--- src/rtl/sdpram_arb.sv ---
// Two-requester round-robin arbiter/sequencer for a single-clock sdpram (read-first).
// Define SDPRAM_ARB_FWD_EN to forward same-cycle write data to a colliding read.
module sdpram_arb #(
    parameter int DSIZE = 32,
    parameter int ASIZE = 10
) (
    input  logic             I_wclk,
    input  logic             I_rst,
    input  logic             I_wreq0,
    input  logic             I_wreq1,
    input  logic [ASIZE-1:0] I_waddr0,
    input  logic [ASIZE-1:0] I_waddr1,
    input  logic [DSIZE-1:0] I_wdata0,
    input  logic [DSIZE-1:0] I_wdata1,
    output logic             O_wgnt0,
    output logic             O_wgnt1,
    input  logic             I_rreq0,
    input  logic             I_rreq1,
    input  logic [ASIZE-1:0] I_raddr0,
    input  logic [ASIZE-1:0] I_raddr1,
    output logic             O_rgnt0,
    output logic             O_rgnt1,
    output logic             O_rvld0,
    output logic             O_rvld1,
    output logic [DSIZE-1:0] O_rdata0,
    output logic [DSIZE-1:0] O_rdata1,
    output logic             O_ram_ce,
    output logic             O_ram_wr,
    output logic [ASIZE-1:0] O_ram_waddr,
    output logic [DSIZE-1:0] O_ram_wdata,
    output logic             O_ram_rd,
    output logic [ASIZE-1:0] O_ram_raddr,
    input  logic [DSIZE-1:0] I_ram_rdata
);

    logic             wlast_q, wlast_d;
    logic             rlast_q, rlast_d;
    logic             ram_wr_q, ram_wr_d;
    logic [ASIZE-1:0] ram_waddr_q, ram_waddr_d;
    logic [DSIZE-1:0] ram_wdata_q, ram_wdata_d;
    logic             ram_rd_q, ram_rd_d;
    logic [ASIZE-1:0] ram_raddr_q, ram_raddr_d;
    logic             tag_p1_q, tag_p1_d;
    logic             rvld_p2_q, rvld_p2_d;
    logic             tag_p2_q, tag_p2_d;
    logic [DSIZE-1:0] ret_data;

    // With both requesting, the requester that did not win last time is granted.
    always_comb begin
        O_wgnt0 = ~I_rst & I_wreq0 & (~I_wreq1 | wlast_q);
        O_wgnt1 = ~I_rst & I_wreq1 & (~I_wreq0 | ~wlast_q);
        O_rgnt0 = ~I_rst & I_rreq0 & (~I_rreq1 | rlast_q);
        O_rgnt1 = ~I_rst & I_rreq1 & (~I_rreq0 | ~rlast_q);
    end

    always_comb begin
        wlast_d     = wlast_q;
        rlast_d     = rlast_q;
        ram_waddr_d = ram_waddr_q;
        ram_wdata_d = ram_wdata_q;
        ram_raddr_d = ram_raddr_q;
        tag_p1_d    = tag_p1_q;
        ram_wr_d    = O_wgnt0 | O_wgnt1;
        ram_rd_d    = O_rgnt0 | O_rgnt1;
        if (O_wgnt0 | O_wgnt1) begin
            wlast_d     = O_wgnt1;
            ram_waddr_d = O_wgnt1 ? I_waddr1 : I_waddr0;
            ram_wdata_d = O_wgnt1 ? I_wdata1 : I_wdata0;
        end
        if (O_rgnt0 | O_rgnt1) begin
            rlast_d     = O_rgnt1;
            ram_raddr_d = O_rgnt1 ? I_raddr1 : I_raddr0;
            tag_p1_d    = O_rgnt1;
        end
        rvld_p2_d = ram_rd_q;
        tag_p2_d  = tag_p1_q;
    end

    always_ff @(posedge I_wclk) begin
        if (I_rst) begin
            wlast_q     <= 1'b1;
            rlast_q     <= 1'b1;
            ram_wr_q    <= 1'b0;
            ram_waddr_q <= '0;
            ram_wdata_q <= '0;
            ram_rd_q    <= 1'b0;
            ram_raddr_q <= '0;
            tag_p1_q    <= 1'b0;
            rvld_p2_q   <= 1'b0;
            tag_p2_q    <= 1'b0;
        end else begin
            wlast_q     <= wlast_d;
            rlast_q     <= rlast_d;
            ram_wr_q    <= ram_wr_d;
            ram_waddr_q <= ram_waddr_d;
            ram_wdata_q <= ram_wdata_d;
            ram_rd_q    <= ram_rd_d;
            ram_raddr_q <= ram_raddr_d;
            tag_p1_q    <= tag_p1_d;
            rvld_p2_q   <= rvld_p2_d;
            tag_p2_q    <= tag_p2_d;
        end
    end

    // Strobes are squashed while reset is held so nothing in flight reaches the RAM.
    assign O_ram_wr    = ram_wr_q & ~I_rst;
    assign O_ram_rd    = ram_rd_q & ~I_rst;
    assign O_ram_ce    = O_ram_wr | O_ram_rd;
    assign O_ram_waddr = ram_waddr_q;
    assign O_ram_wdata = ram_wdata_q;
    assign O_ram_raddr = ram_raddr_q;

`ifdef SDPRAM_ARB_FWD_EN
    logic             fwd_q, fwd_d;
    logic [DSIZE-1:0] fwd_data_q, fwd_data_d;

    // RAM is read-first, so a same-address write in the issue cycle is replayed here.
    always_comb begin
        fwd_d      = O_ram_wr & O_ram_rd & (ram_waddr_q == ram_raddr_q);
        fwd_data_d = ram_wdata_q;
    end

    always_ff @(posedge I_wclk) begin
        if (I_rst) begin
            fwd_q      <= 1'b0;
            fwd_data_q <= '0;
        end else begin
            fwd_q      <= fwd_d;
            fwd_data_q <= fwd_data_d;
        end
    end

    assign ret_data = fwd_q ? fwd_data_q : I_ram_rdata;
`else
    assign ret_data = I_ram_rdata;
`endif

    assign O_rvld0  = rvld_p2_q & ~tag_p2_q & ~I_rst;
    assign O_rvld1  = rvld_p2_q & tag_p2_q & ~I_rst;
    assign O_rdata0 = O_rvld0 ? ret_data : '0;
    assign O_rdata1 = O_rvld1 ? ret_data : '0;

endmodule
--- config.mk ---
export PLATFORM = ihp-sg13g2
export DESIGN_NAME = sdpram_arb
export DESIGN_NICKNAME = d
export VERILOG_FILES = /design/src/rtl/sdpram_arb.sv
export SDC_FILE = /design/constraint.sdc
export NUM_CORES = 1
export LEC_CHECK = 0
export BUFFER_PORTS_ARGS = -buffer_cell sg13g2_buf_2
export CAP_MARGIN = 25
export CELL_PAD_IN_SITES_DETAIL_PLACEMENT = 2
export CELL_PAD_IN_SITES_GLOBAL_PLACEMENT = 2
export CORE_MARGIN = 20
export CORE_UTILIZATION = 28
export DETAILED_ROUTE_END_ITERATION = 8
export PLACE_DENSITY_LB_ADDON = 0.1
export SLEW_MARGIN = 40
export SYNTH_ARGS = -nofsm -noshare
export SYNTH_HDL_FRONTEND = slang
export SYNTH_SLANG_ARGS = --single-unit
--- constraint.sdc ---
create_clock -name I_wclk -period 0.9 [get_ports I_wclk]
set_input_delay 0.135 -clock I_wclk [delete_from_list [all_inputs] [get_ports I_wclk]]
set_output_delay 0.135 -clock I_wclk [all_outputs]
set_load 0.005 [all_outputs]
### After elaboration in Yosys (flattened, before gate mapping)

Cells that the tools add are included.

* output and inout bits: 125
* word-level logic and storage cells: 44
* bits in registers: 59
* bits of input ports: 142

* bitwise operators: 29
* mux-type cells: 5

Operators with widths (number)
* two-way mux 32 bit: 3
* two-way mux 10 bit: 2
* bitwise AND 1 bit: 14
* NOT 1 bit: 8
* OR 1 bit: 7

### Logic depth before layout (Yosys ltp)

Gate-level depths: netlist of the first run.

* depth after elaboration: 4
* depth in mapped cells: 7
* mapped depth without buffers: 3

### Worst setup path after synthesis of the first run

Ideal clock, no wire load.

* path kind: input to register
* from: in I_wreq0
* to: reg ram_waddr_q[0], in the netlist O_ram_waddr[0]
* arrival: 0.694 ns
* slack: 0.090 ns
* setup time: 0.116 ns
* stages: 7
* path through: buf_8 nand2_2 buf_4 buf_16 buf_16 a221oi_1 or3_1

* word-level cells in the longest chain between the ends: 4

Ends and longest elaborated chain
* start, declared: line 9 `input logic I_wreq0,`
* NOT 1 bit: line 51 `O_wgnt1 = ~I_rst & I_wreq1 & (~I_wreq0 | ~wlast_q);`
* OR 1 bit: line 51
* bitwise AND 1 bit: line 51
* two-way mux 10 bit / OR 1 bit (equally long branches): line 67, 65
* end signal, assigned: line 95 `ram_waddr_q <= ram_waddr_d;`
* end, declared: line 39 `logic [ASIZE-1:0] ram_waddr_q, ram_waddr_d;`

Several ways; a longest one is shown, not always the timed one.
A chain may end at the register's enable or synchronous reset.

### Worst setup path in the final report of the first run

* from: reg rvld_p2_q
* to: out O_rdata1[9]

* word-level cells in the longest chain between the ends: 3

Ends and longest elaborated chain
* start, declared: line 44 `logic rvld_p2_q, rvld_p2_d;`
* start signal, assigned: line 100 `rvld_p2_q <= rvld_p2_d;`
* bitwise AND 1 bit (2 in series): line 139 `assign O_rvld1 = rvld_p2_q & tag_p2_q & ~I_rst;`
* two-way mux 32 bit: line 141 `assign O_rdata1 = O_rvld1 ? ret_data : '0;`
* end, declared: line 26 `output logic [DSIZE-1:0] O_rdata1,`

Every way passes these cells.

==> impl_results.md, run 1 <==
* Fin area at 12900 µm²
* Worst r2r dst: O_ram_wdata[19]
* Initial DRC count at between 200 and 250
* Setup crit end kind: output pin
* Total power at between 9 and 10 mW
* Initial Utilization at about 29%
* Post-synthesis xor/xnor area fraction at 0%
* Crit start category: flip-flop
* Synthesized area at just under 8000 µm²
* Fmax at around 820 MHz
* DR pass1 iterations at 4
* CP max stage cell: dfrbpq_1
* Vias in the first global route at approximately 5300
* Reg2reg path depth at 7
* First-pass GRT wire length at slightly above 40000 µm
* Failing checks: fanout limit, setup timing
* Compound-cell area share of the yosys netlist at about a tenth
* Die height at 206 µm
* Synth Area per Inst at between 15 and 20 µm²
* Wirelength, routed at roughly 29000 µm
* Last element of the critical path: O_rdata1[9]
* Area after DPL at about 11000 µm²
* Syn. warnings at 1
* Max-slew violation count at 0
* CTS root buf: buf_8
* Register area at between 2000 and 3000 µm²
* Netlist cell types at 24
* Final setup viols at around 110
* Slew @ Worst Pin at around 0.17 ns
* Placed insts at between 800 and 900
* Slew margin rel. at 93.1%
* ANT nets after route at 0
* PnR worst setup slack at -0.326 ns
* Max cap viols at 0
* Gr ovfl total at 0
* Latest clock arrival within the worst-skew pair at roughly 0.3 ns
* Metal2 Wirelength at ~16000 µm
* Finished Layout Cells at ~890
* Pleak at between 900 and 1000 nW
* Share of layout cells above drive strength 1 at about 44%
* Die Span X at 206 µm
* Final min period at about 1.2 ns
* DR DRC count at 0
* Pins over their fanout limit at 1
* CP arrival at about 1.1 ns
* WL/cell at 32.8 µm
* Routability Congestion at 0.626
* Row count at 43
* CTS tree: done
* Clock transition at path regs at approximately 0.03 ns
* Crit path from: rvld_p2_q
* Slowest stage delay, CP at approximately 0.17 ns
* HP Class: primary input to flip-flop
* I/O pin total at between 200 and 300
* Crit-path cells: nor2b_2 -> buf_1 -> and2_2 -> buf_4 -> and2_1 -> buf_2
* Cell Pwr Density at 709 nW/µm²
* Syn Inst Count at between 400 and 500
* Multi-input logic area at a little under 4000 µm²
* Largest family of logic cells by synthesized area: simple AND/OR/NAND/NOR gates
* Clock sink total at 59
* Peak supply drop at around 17 mV
* WS Path Type: flip-flop to output pin
* Fin Clk Skew at 0.00362 ns
* Area Growth Syn to Fin at 67.4%
* Simple-gate share of the synthesized area at between 30% and 40%
* Largest net degree at the start of global routing at 17
* Worst slack, placed at -0.197 ns
* H-tree levels at 4
* Num CTS Buffers at 17
* WHS at approximately 0.022 ns
* Core ar. at around 27000 µm²
* Via Count at 4735
* Maximum buffer depth of the clock tree at 2
* Post-synthesis mux area share at 0%
* Initial antenna violation count at 0
* Metal3 wire length at 12800 µm
* Nets at between 1000 and 1500
* Unrepaired setup endpoints after global routing: yes
* Reg-to-Reg Start: wlast_q
* Critical Path Fanout Max at 8
* Total track usage at under 10%
* Yosys reg bits at a little under 60
* Final period utilization at 136%
* Internal reg-to-reg setup slack at -0.11 ns
* Number of diodes at 0
* Half-perimeter wire length after placement at approximately 25000 µm
* Status: complete, but fails checks
* WP data required at around 0.76 ns
* Tap cells at 0
* Metal4 wire len at 101 µm
* Register area share after synthesis at between 30% and 40%
* Hold Fails Final Rpt at 0
* Fillcell total at roughly 1800
* Area of the die at roughly 42000 µm²
* Vias per inst at between 5 and 6
* Hold-fix buffers, CTS at 0
* IO Port Bufs at ~270
-- area by class of cell --
cell class / count / area share, %
repair buffers: 396 / 37.6
multi-input cells: 350 / 30.2
flip-flops and latches: 59 / 22.5
clock buffers: 17 / 5.81
tie cells: 59 / 3.32
inverters: 6 / 0.380
clock inverters: 5 / 0.211
-- power by group --
group	total, mW	switching (mW)	internal [mW]
Clock	3.70	1.03	2.67
Combinational	1.56	0.603	0.953
Sequential	3.88	0.0778	3.81
-- placed cells by master, fill, tap and decap left out, types with 34 or more instances in the layout --
cell | Yosys | routed
buf_1 | 10 | 38
dfrbpq_1 | 59 | 57
or3_1 | 52 | 52
and3_1 | 52 | 52
nand2b_1 | 52 | 52
buf_8 | 12 | 43
tiehi | 1 | 59
and2_1 | 121 | 120
a221oi_1 | 52 | 52
buf_2 | 21 | 286
buf_16 | 6 | 34
-- synthesized netlist by cell type --
| master | instances | area [µm²] |
|---|---|---|
| a21oi_1 | 4 | 36.3 |
| a221oi_1 | 52 | 755 |
| a22oi_1 | 1 | 10.8 |
| and2_1 | 121 | 1100 |
| and3_1 | 52 | 660 |
| buf_1 | 10 | 72.6 |
| buf_16 | 6 | 272 |
| buf_2 | 21 | 191 |
| buf_4 | 6 | 87.1 |
| buf_8 | 12 | 283 |
| dfrbpq_1 | 59 | 2890 |
| inv_1 | 5 | 27.2 |
| inv_2 | 1 | 7.26 |
| nand2_1 | 1 | 7.26 |
| nand2_2 | 1 | 10.9 |
| nand2b_1 | 52 | 472 |
| nor2_1 | 1 | 7.26 |
| nor2b_1 | 5 | 45.4 |
| nor2b_2 | 3 | 38.1 |
| nor3_2 | 2 | 32.7 |
| o21ai_1 | 2 | 18.1 |
| or2_1 | 1 | 9.07 |
| or3_1 | 52 | 660 |
| tiehi | 1 | 7.26 |
-- state kept, by name (all words and copies together), names as in the netlist --
signal,count
rlast_q,1
rvld_p2_q,1
ram_rd_q,1
tag_p1_q,1
O_ram_wdata,32
tag_p2_q,1
O_ram_waddr,10
ram_wr_q,1
wlast_q,1
O_ram_raddr,10
-- repair_timing --
item,in CTS,in global routing
resized for setup,40,58
pin swaps,32,61
endpoints found under the setup margin,74,125
setup buffers,15,9
-- critical path: cells and delay by family (launching register included) --
family                 cells  cell delay, ns
flip-flops                 1            0.17
AND/OR/NAND/NOR            3            0.35
buffers and inverters      3            0.29
-- worst min path at each step --
stage / endpoint / slack [ns] / cells past startpoint / start
finish: rlast_q / 0.02 / 2 / I_rreq0
global route: rlast_q / 0.009 / 2 / I_rreq0
global placement: rvld_p2_q / 0.27 / 1 / ram_rd_q
floorplan: rlast_q / 0.21 / 1 / I_rreq0
CTS: rlast_q / 0.007 / 2 / I_rreq0
detailed placement: rvld_p2_q / 0.28 / 1 / ram_rd_q
-- per-layer routing --
metal | share of wire (%) | global-route usage (%) | vias to the layer above
Metal1 | - | - | 2472
Metal2 | 56 | 22.6 | 2235
Metal3 | 44 | 14.0 | 28
Metal4 | 0.34 | 0 | 0
Metal5 | 0 | 0 | -
-- per-stage QoR --
| stage | utilization (%) | TNS [ns] |
|---|---|---|
| 2_1_floorplan | - | 0 |
| 3_3_place_gp | 40.9 | -12.68 |
| 3_5_place_dp | 40.9 | -14.33 |
| 4_1_cts | 45.2 | -22.85 |
| 5_1_grt | 47.9 | -31.23 |
| 6_report | 47.9 | -22.58 |
-- cell families (layout without fill, tap and decap cells) --
| kind of cell | count (synthesis) | in the layout |
|---|---|---|
| AND/OR/NAND/NOR | 291 | 291 |
| AO/OA/AOI/OAI | 59 | 59 |
| buffers and inverters | 61 | 424 |
| other | 1 | 59 |
| flip-flops | 59 | 59 |
No activity file was read; power rests on OpenSTA's default activity.
==> run 2, diff against run 1 <==
--- a/config.mk
+++ b/config.mk
@@ -11,6 +11,7 @@
 export CELL_PAD_IN_SITES_GLOBAL_PLACEMENT = 2
 export CORE_MARGIN = 20
 export CORE_UTILIZATION = 28
+export CTS_BUF_LIST = sg13g2_buf_8 sg13g2_buf_16
 export DETAILED_ROUTE_END_ITERATION = 8
 export PLACE_DENSITY_LB_ADDON = 0.1
 export SLEW_MARGIN = 40
==> constraint.sdc (replaced) <==
create_clock -name I_wclk -period 1.36 [get_ports I_wclk]
set_input_delay 0.204 -clock I_wclk [delete_from_list [all_inputs] [get_ports I_wclk]]
set_output_delay 0.204 -clock I_wclk [all_outputs]
set_load 0.005 [all_outputs]
==> run 2 against run 1 <==
The run ends with fanout limit unresolved. Critical endpoint is now O_rdata0[4]. Critical path depth unchanged. Clock power decreased by 34%. Via count decreased by 4.0%. Design area decreased by 13%. Worst hold slack improved by 0.058 ns. Largest power group unchanged. Non-clock buffer count decreased by 42. Sequential cell count unchanged. Highest routed layer unchanged. Count of clock-buffer cells in the layout unchanged.
==> impl_results.md, run 2 (synthesis results as in run 1) <==
* Status: complete, but fails checks
* Failing checks: fanout limit
* Internal reg-to-reg setup slack at 0.38 ns (+0.49 ns)
* Most frequent cells in the layout: buf_2 (281), and2_1 (120), buf_1 (60)
* Total power at 5.75 mW (-37%)
* Vias in the first global route at 5170 (-2.7%)
* Die Span X at 206 µm (unchanged)
* Slew margin rel. at 88.9% (-4.2 points)
* GR Layer Usage Metal2 at 22.2% (-0.35 points)
* Worst slack, placed at 0.127 ns (+0.324 ns)
* Max-slew violation count at 0 (unchanged)
* Die height at 206 µm (unchanged)
* ANT nets after route at 0 (unchanged)
* Core ar. at 26900 µm² (unchanged)
* DR DRC count at 0 (unchanged)
* Area of the die at 42400 µm² (unchanged)
* CP max stage cell: dfrbpq_1
* Initial antenna violation count at 0 (unchanged)
* Clock Power Share at 42.5% (+2.0 points)
* CP arrival at 1.10 ns (about the same)
* Initial DRC count at 183 (-24%)
* Half-perimeter wire length after placement at 24400 µm (-0.58%)
* Hold Fails Final Rpt at 0 (unchanged)
* PnR worst setup slack at 0.0546 ns (+0.381 ns)
* Routability Congestion at 0.633 (+1.1%)
* Largest net degree at the start of global routing at 17 (unchanged)
* Area Growth Syn to Fin at 46.1%
* Most used routing layer: Metal2
* Pins over their fanout limit at 1 (unchanged)
* WL/cell at 33.3 µm (+1.4%)
* I/O pin total at 267 (unchanged)
* Slowest stage delay, CP at 0.17 ns (about the same)
* Slew @ Worst Pin at 0.279 ns (+0.105 ns)
* Fin Clk Skew at 0.00540 ns (+0.00179 ns)
* Tap cells at 0 (unchanged)
* HP Class: primary input to flip-flop
* Unrepaired setup endpoints after global routing: yes
* HP Start: I_rreq0
* H-tree levels at 4 (unchanged)
* Maximum buffer depth of the clock tree at 2 (unchanged)
* WP data required at 1.16 ns (+0.40 ns)
* Fin area at 11300 µm² (-13%)
* Row count at 43 (unchanged)
* Vias per inst at 5.35 (+0.77%)
* Max cap viols at 0 (unchanged)
* Metal3 usage at 13.8% (-0.25 points)
* Internal at 4.68 mW (-37%)
* Crit-path cells: nor2b_2 -> nor2b_2 -> buf_8 -> buf_2 -> and2_1 -> buf_2
* Area after DPL at 10400 µm² (-5.0%)
* First-pass GRT wire length at 40400 µm (-1.3%)
* Clock sink total at 59 (unchanged)
* Peak supply drop at 6.34 mV (-63%)
* Sequential Power Share at 44.7% (+2.2 points)
* Wirelength, routed at 28300 µm (-3.4%)
* CTS root buf: buf_8
* WHS at 0.0800 ns (+0.0583 ns)
* Combinational share of power at 12.8% (-4.2 points)
* Fmax at ~770 MHz
* Switch share at 18.7% (-0.068 points)
* Gr ovfl total at 0 (unchanged)
* Final min period at roughly 1.3 ns
* Metal4 Use GR at 0.0636% (+0.064 points)
* Clock transition at path regs at 0.03 ns (about the same)
* Number of diodes at 0 (unchanged)
* Final period utilization at between 90% and 100%
* IO Port Bufs at 266 (unchanged)
* Share of layout cells above drive strength 1 at 37.6% (-6.4 points)
* Cell Pwr Density at 511 nW/µm² (-28%)
* Critical Path Fanout Max at 8 (unchanged)
* Crit path from: rvld_p2_q
* Nets at 989 (-4.1%)
* Util after Layout at 41.8% (-6.1 points)
* Max reg flops at 32 (unchanged)
* Final setup viols at 0 (-100%)
* Pleak at 1030 nW (+5.3%)
* Critical Path Stages at 6 (unchanged)
* Total track usage at 8.77% (-0.13 points)
* Reg2reg path depth at 5 (-2)
* Latest clock arrival within the worst-skew pair at 0.30 ns (about the same)
* Most common cell after layout, fill and taps aside: buf_2
* DR pass1 iterations at 4 (unchanged)
* WS Path Type: flip-flop to output pin
* Via Count at 4547 (-4.0%)
* Setup crit end kind: output pin
* Reg-to-Reg Start: wlast_q
* Num CTS Buffers at 17 (unchanged)
* CP bufs+invs at 3 (unchanged)
* Initial Utilization at 28.6% (unchanged)
* Delay-heaviest family, CP: simple AND/OR/NAND/NOR gates
* WHS Path Cells at 2 (unchanged)
* Net switching power at 1.07 mW (-37%)
* Crit start category: flip-flop
* CTS tree: done
* Hold-fix buffers, CTS at 0 (unchanged)
==> run 2: cell count changes in the layout (fill, tap and decap cells not counted), sizes merged <==
| cell | delta |
|---|---|
| buf | -42 |
==> run 2: metrics by stage <==
step,setup TNS (ns),std cells
floorplan,0,529
global placement,0,828
detailed placement,0,828
CTS,0,850
global route,-0.0869,850
finish,0,850
==> run 2: worst paths after layout <==
| path | end |
|---|---|
| setup / recovery | O_rdata0[4] |
| hold / removal | rlast_q |
| setup reg to reg | O_ram_wdata[11] |
| hold reg to reg | tag_p2_q |
==> run 2: repair_timing <==
action	4_1_cts	5_1_grt
setup buffers	0	0
resized for setup	6	7
setup endpoints to repair	38	27
endpoints found under the hold margin	0	0
==> run 2: power groups by stage <==
stage	registers (mW)	logic [mW]	clock network, mW
floorplan	2.57	0.392	0
global placement	2.59	0.722	0
detailed placement	2.59	0.738	0
CTS	2.57	0.744	2.50
global route	2.58	0.815	2.56
finish	2.57	0.735	2.45
==> run 2: area by class of cell <==
type,instances,area [µm²]
Clock buffer,17,749
Clock inverter,5,27.2
Fill cell,1874,15700
Inverter,6,34.5
Multi-Input combinational cell,350,3870
Sequential cell,59,2890
Tie cell,59,428
Timing Repair Buffer,354,3260
==> run 2: per-layer routing <==
layer | up-vias | wire (µm)
Metal1 | 2396 | -
Metal3 | 48 | 12600
Metal4 | 0 | 235
Metal5 | - | 0
Metal2 | 2103 | 15400
==> run 3, diff against run 2 <==
--- a/config.mk
+++ b/config.mk
@@ -5,12 +5,13 @@
 export SDC_FILE = /design/constraint.sdc
 export NUM_CORES = 1
 export LEC_CHECK = 0
+export ABC_AREA = 1
 export BUFFER_PORTS_ARGS = -buffer_cell sg13g2_buf_2
 export CAP_MARGIN = 25
 export CELL_PAD_IN_SITES_DETAIL_PLACEMENT = 2
 export CELL_PAD_IN_SITES_GLOBAL_PLACEMENT = 2
 export CORE_MARGIN = 20
-export CORE_UTILIZATION = 28
+export CORE_UTILIZATION = 25
 export CTS_BUF_LIST = sg13g2_buf_8 sg13g2_buf_16
 export DETAILED_ROUTE_END_ITERATION = 8
 export PLACE_DENSITY_LB_ADDON = 0.1
==> run 3 against run 2 <==
The flow still finishes with violations (fanout limit). Worst hold slack improved by 0.038 ns. First-iteration DRC count increased by 1.1%. Critical path depth unchanged. Die area increased by 8.4%. Fmax increased by 4.4%. Via count increased by 9.5%. Final cell count increased by 22%. Worst setup slack improved by 0.055 ns. Highest routed layer unchanged.
==> impl_results.md, run 3 <==
* Status: complete, but fails checks
* Failing checks: fanout limit
* Placed insts at 1012 (+22%)
* Row count at 45 (+4.7%)
* Share of layout cells above drive strength 1 at 30.0% (-7.7 points)
* I/O pin total at 267 (unchanged)
* Die Span X at 214 µm (+4.1%)
* Peak supply drop at 29.9 mV (+370%)
* Area of the die at 45900 µm² (+8.4%)
* Slew @ Worst Pin at 0.236 ns (-0.0430 ns)
* Top-count cell post-synth: nor2_1
* H-tree levels at 4 (unchanged)
* Initial Utilization at 25.7% (-2.9 points)
* Syn. warnings at 1 (unchanged)
* Total track usage at 8.62% (-0.15 points)
* Routability Congestion at 0.590 (-6.8%)
* Tap cells at 0 (unchanged)
* Most common cell after layout, fill and taps aside: buf_2
* Max reg flops at 32 (unchanged)
* Wirelength, routed at 29500 µm (+4.3%)
* Number of diodes at 0 (unchanged)
* Via Count at 4978 (+9.5%)
* WL/cell at 28.5 µm (-14%)
* Die height at 214 µm (+4.1%)
* Most frequent cells after synthesis: nor2_1 (174), nand2_1 (166), nand3_1 (106)
* Internal reg-to-reg setup slack at 0.17 ns (-0.21 ns)
* Metal3 wire length at 12900 µm (+2.2%)
* Sequential Power Share at 43.8% (-0.9 points)
* Finished Layout Cells at 1034 (+22%)
* Cell Pwr Density at 527 nW/µm² (+3.1%)
* Pins over their fanout limit at 1 (unchanged)
* Initial antenna violation count at 0 (unchanged)
* Hold Fails Final Rpt at 0 (unchanged)
* Vias per inst at 4.81 (-10%)
* HP Start: I_rst
* Clock transition at path regs at 0.03 ns (about the same)
* Setup TNS at 0 ns (unchanged)
* CP arrival at 1.05 ns (-0.05 ns)
* Top layer in use: Metal4
* Internal at 4.69 mW (+0.26%)
* Critical Path Fanout Max at 8 (unchanged)
* Clock Power Share at 41.8% (-0.7 points)
* DR pass1 iterations at 4 (unchanged)
* Area Growth Syn to Fin at 47.5%
* Net switching power at 1.22 mW (+13%)
* Syn Inst Count at 665 (+41%)
* Synthesized area at 7600 µm² (-1.3%)
* Netlist cell types at 16 (-33%)
* Metal4 wire len at 196 µm (-17%)
* Max-slew violation count at 0 (unchanged)
* Num CTS Buffers at 17 (unchanged)
* Final setup viols at 0 (unchanged)
* Initial DRC count at 185 (+1.1%)
* Gr ovfl total at 0 (unchanged)
* Clock sink total at 59 (unchanged)
* Hold-fix buffers, CTS at 0 (unchanged)
* Maximum buffer depth of the clock tree at 2 (unchanged)
* Slew margin rel. at 90.6% (+1.7 points)
* Combinational share of power at 14.4% (+1.6 points)
* Half-perimeter wire length after placement at 25600 µm (+5.2%)
* Core ar. at 29600 µm² (+9.8%)
* Total power at 5.91 mW (+2.7%)
* First-pass GRT wire length at 43400 µm (+7.3%)
* IO Port Bufs at 266 (unchanged)
* Largest net degree at the start of global routing at 17 (unchanged)
* DR DRC count at 0 (unchanged)
* CTS tree: done
* Yosys reg bits at 59 (unchanged)
* Reg-to-Reg Start: wlast_q
* Metal2 Wirelength at 16400 µm (+6.4%)
* WS Path Type: flip-flop to output pin
* Synth area leader: dfrbpq_1
* Max cap viols at 0 (unchanged)
* ANT nets after route at 0 (unchanged)
* Final period utilization at 91.9% (-4.1 points)
* Pleak at 1170 nW (+14%)
* Synth Area per Inst at 11.4 µm² (-30%)
* Nets at 1173 (+19%)
* Top-area cell type share of the netlist area at 38.0% (+0.50 points)
* Latest clock arrival within the worst-skew pair at 0.31 ns (about the same)
* Crit path from: rvld_p2_q
* HP Class: primary input to flip-flop
* Fmax at 800 MHz (+4.4%)
* Crit start category: flip-flop
* CTS root buf: buf_8
* WP data required at 1.16 ns (about the same)
* Most frequent cells in the layout: buf_2 (275), nor2_1 (174), nand2_1 (166)
* Switch share at 20.6% (+1.9 points)
* Vias in the first global route at 5712 (+10%)
* # resized after CTS at 0 (-6)
* Final min period at 1.25 ns (-0.0553 ns)
* Top cells by area, synth: dfrbpq_1 (38%), nor2_1 (17%), nand2_1 (16%)
* Unrepaired setup endpoints after global routing: no
* Fin Clk Skew at 0.0240 ns (+0.0186 ns)
* Top FF cell, synth: dfrbpq_1
* Setup crit end kind: output pin
* Register area share after synthesis at 38.0% (+0.50 points)
* Post-CTS setup buffer count at 0 (unchanged)
## run 3: cell count changes after synthesis, moves of 52 or more
| cell | before | now |
|---|---|---|
| nor2_1 | 1 | 174 |
| nand2_1 | 1 | 166 |
| and2_1 | 121 | 0 |
| nand3_1 | 0 | 106 |
| inv_1 | 5 | 96 |
| a221oi_1 | 52 | 0 |
| and3_1 | 52 | 0 |
| nand2b_1 | 52 | 0 |
| or3_1 | 52 | 0 |
## run 3: worst max-delay path, stage by stage (launching register included)
cell,delay [ns]
dfrbpq_1,0.17
nand2_1,0.08
nor2_2,0.08
inv_2,0.08
buf_1,0.15
nor2_1,0.09
buf_2,0.10
## run 3: per-layer routing
layer,vias to the layer above,GRT usage (%)
Metal1,2703,-
Metal2,2255,22.0
Metal3,20,13.4
Metal4,0,0
Metal5,-,0
## run 3: cell families (layout without fill, tap and decap cells)
family	Yosys count	count (layout)	share of synthesized area [%]
simple gates	454	454	46.3
buf+inv	149	460	15.4
flops	59	59	38.0
compound gates	2	2	0.239
other cells	1	59	0.0955
## run 3: power groups by stage
stage	Sequential (mW)	Clock, mW	Combinational, mW
CTS	2.59	2.51	0.870
global placement	2.60	0	0.834
detailed placement	2.61	0	0.862
finish	2.59	2.47	0.848
floorplan	2.59	0	0.449
global route	2.60	2.62	0.973
## run 3: final timing paths
| path | depth (start not counted) | endpoint |
|---|---|---|
| max reg2reg | 8 | O_ram_waddr[4] |
| min | 2 | rvld_p2_q |
| min reg2reg | 1 | tag_p2_q |
| max | 6 | O_rdata0[18] |
## run 3: area by class of cell
type                       instances  area (µm²)
fill                            2226       18300
multi-input combinational        456        3530
timing repair buffer             336        3010
sequential                        59        2890
clock buffer                      17         749
inverter                         102         570
tie                               59         428
clock inverter                     5        27.2
## run 3: stage by stage
step | setup WS (ns) | hold slack, ns | area (µm²) | utilization [%]
6_report | 0.110 | 0.118 | 11200 | 37.9
5_1_grt | 0.0135 | 0.108 | 11200 | 37.9
4_1_cts | 0.0652 | 0.0933 | 11200 | 37.9
3_5_place_dp | 0.0335 | 0.282 | 10400 | 35.3
3_3_place_gp | 0.109 | 0.283 | 10400 | 35.3
2_1_floorplan | 0.461 | 0.256 | 8020 | -
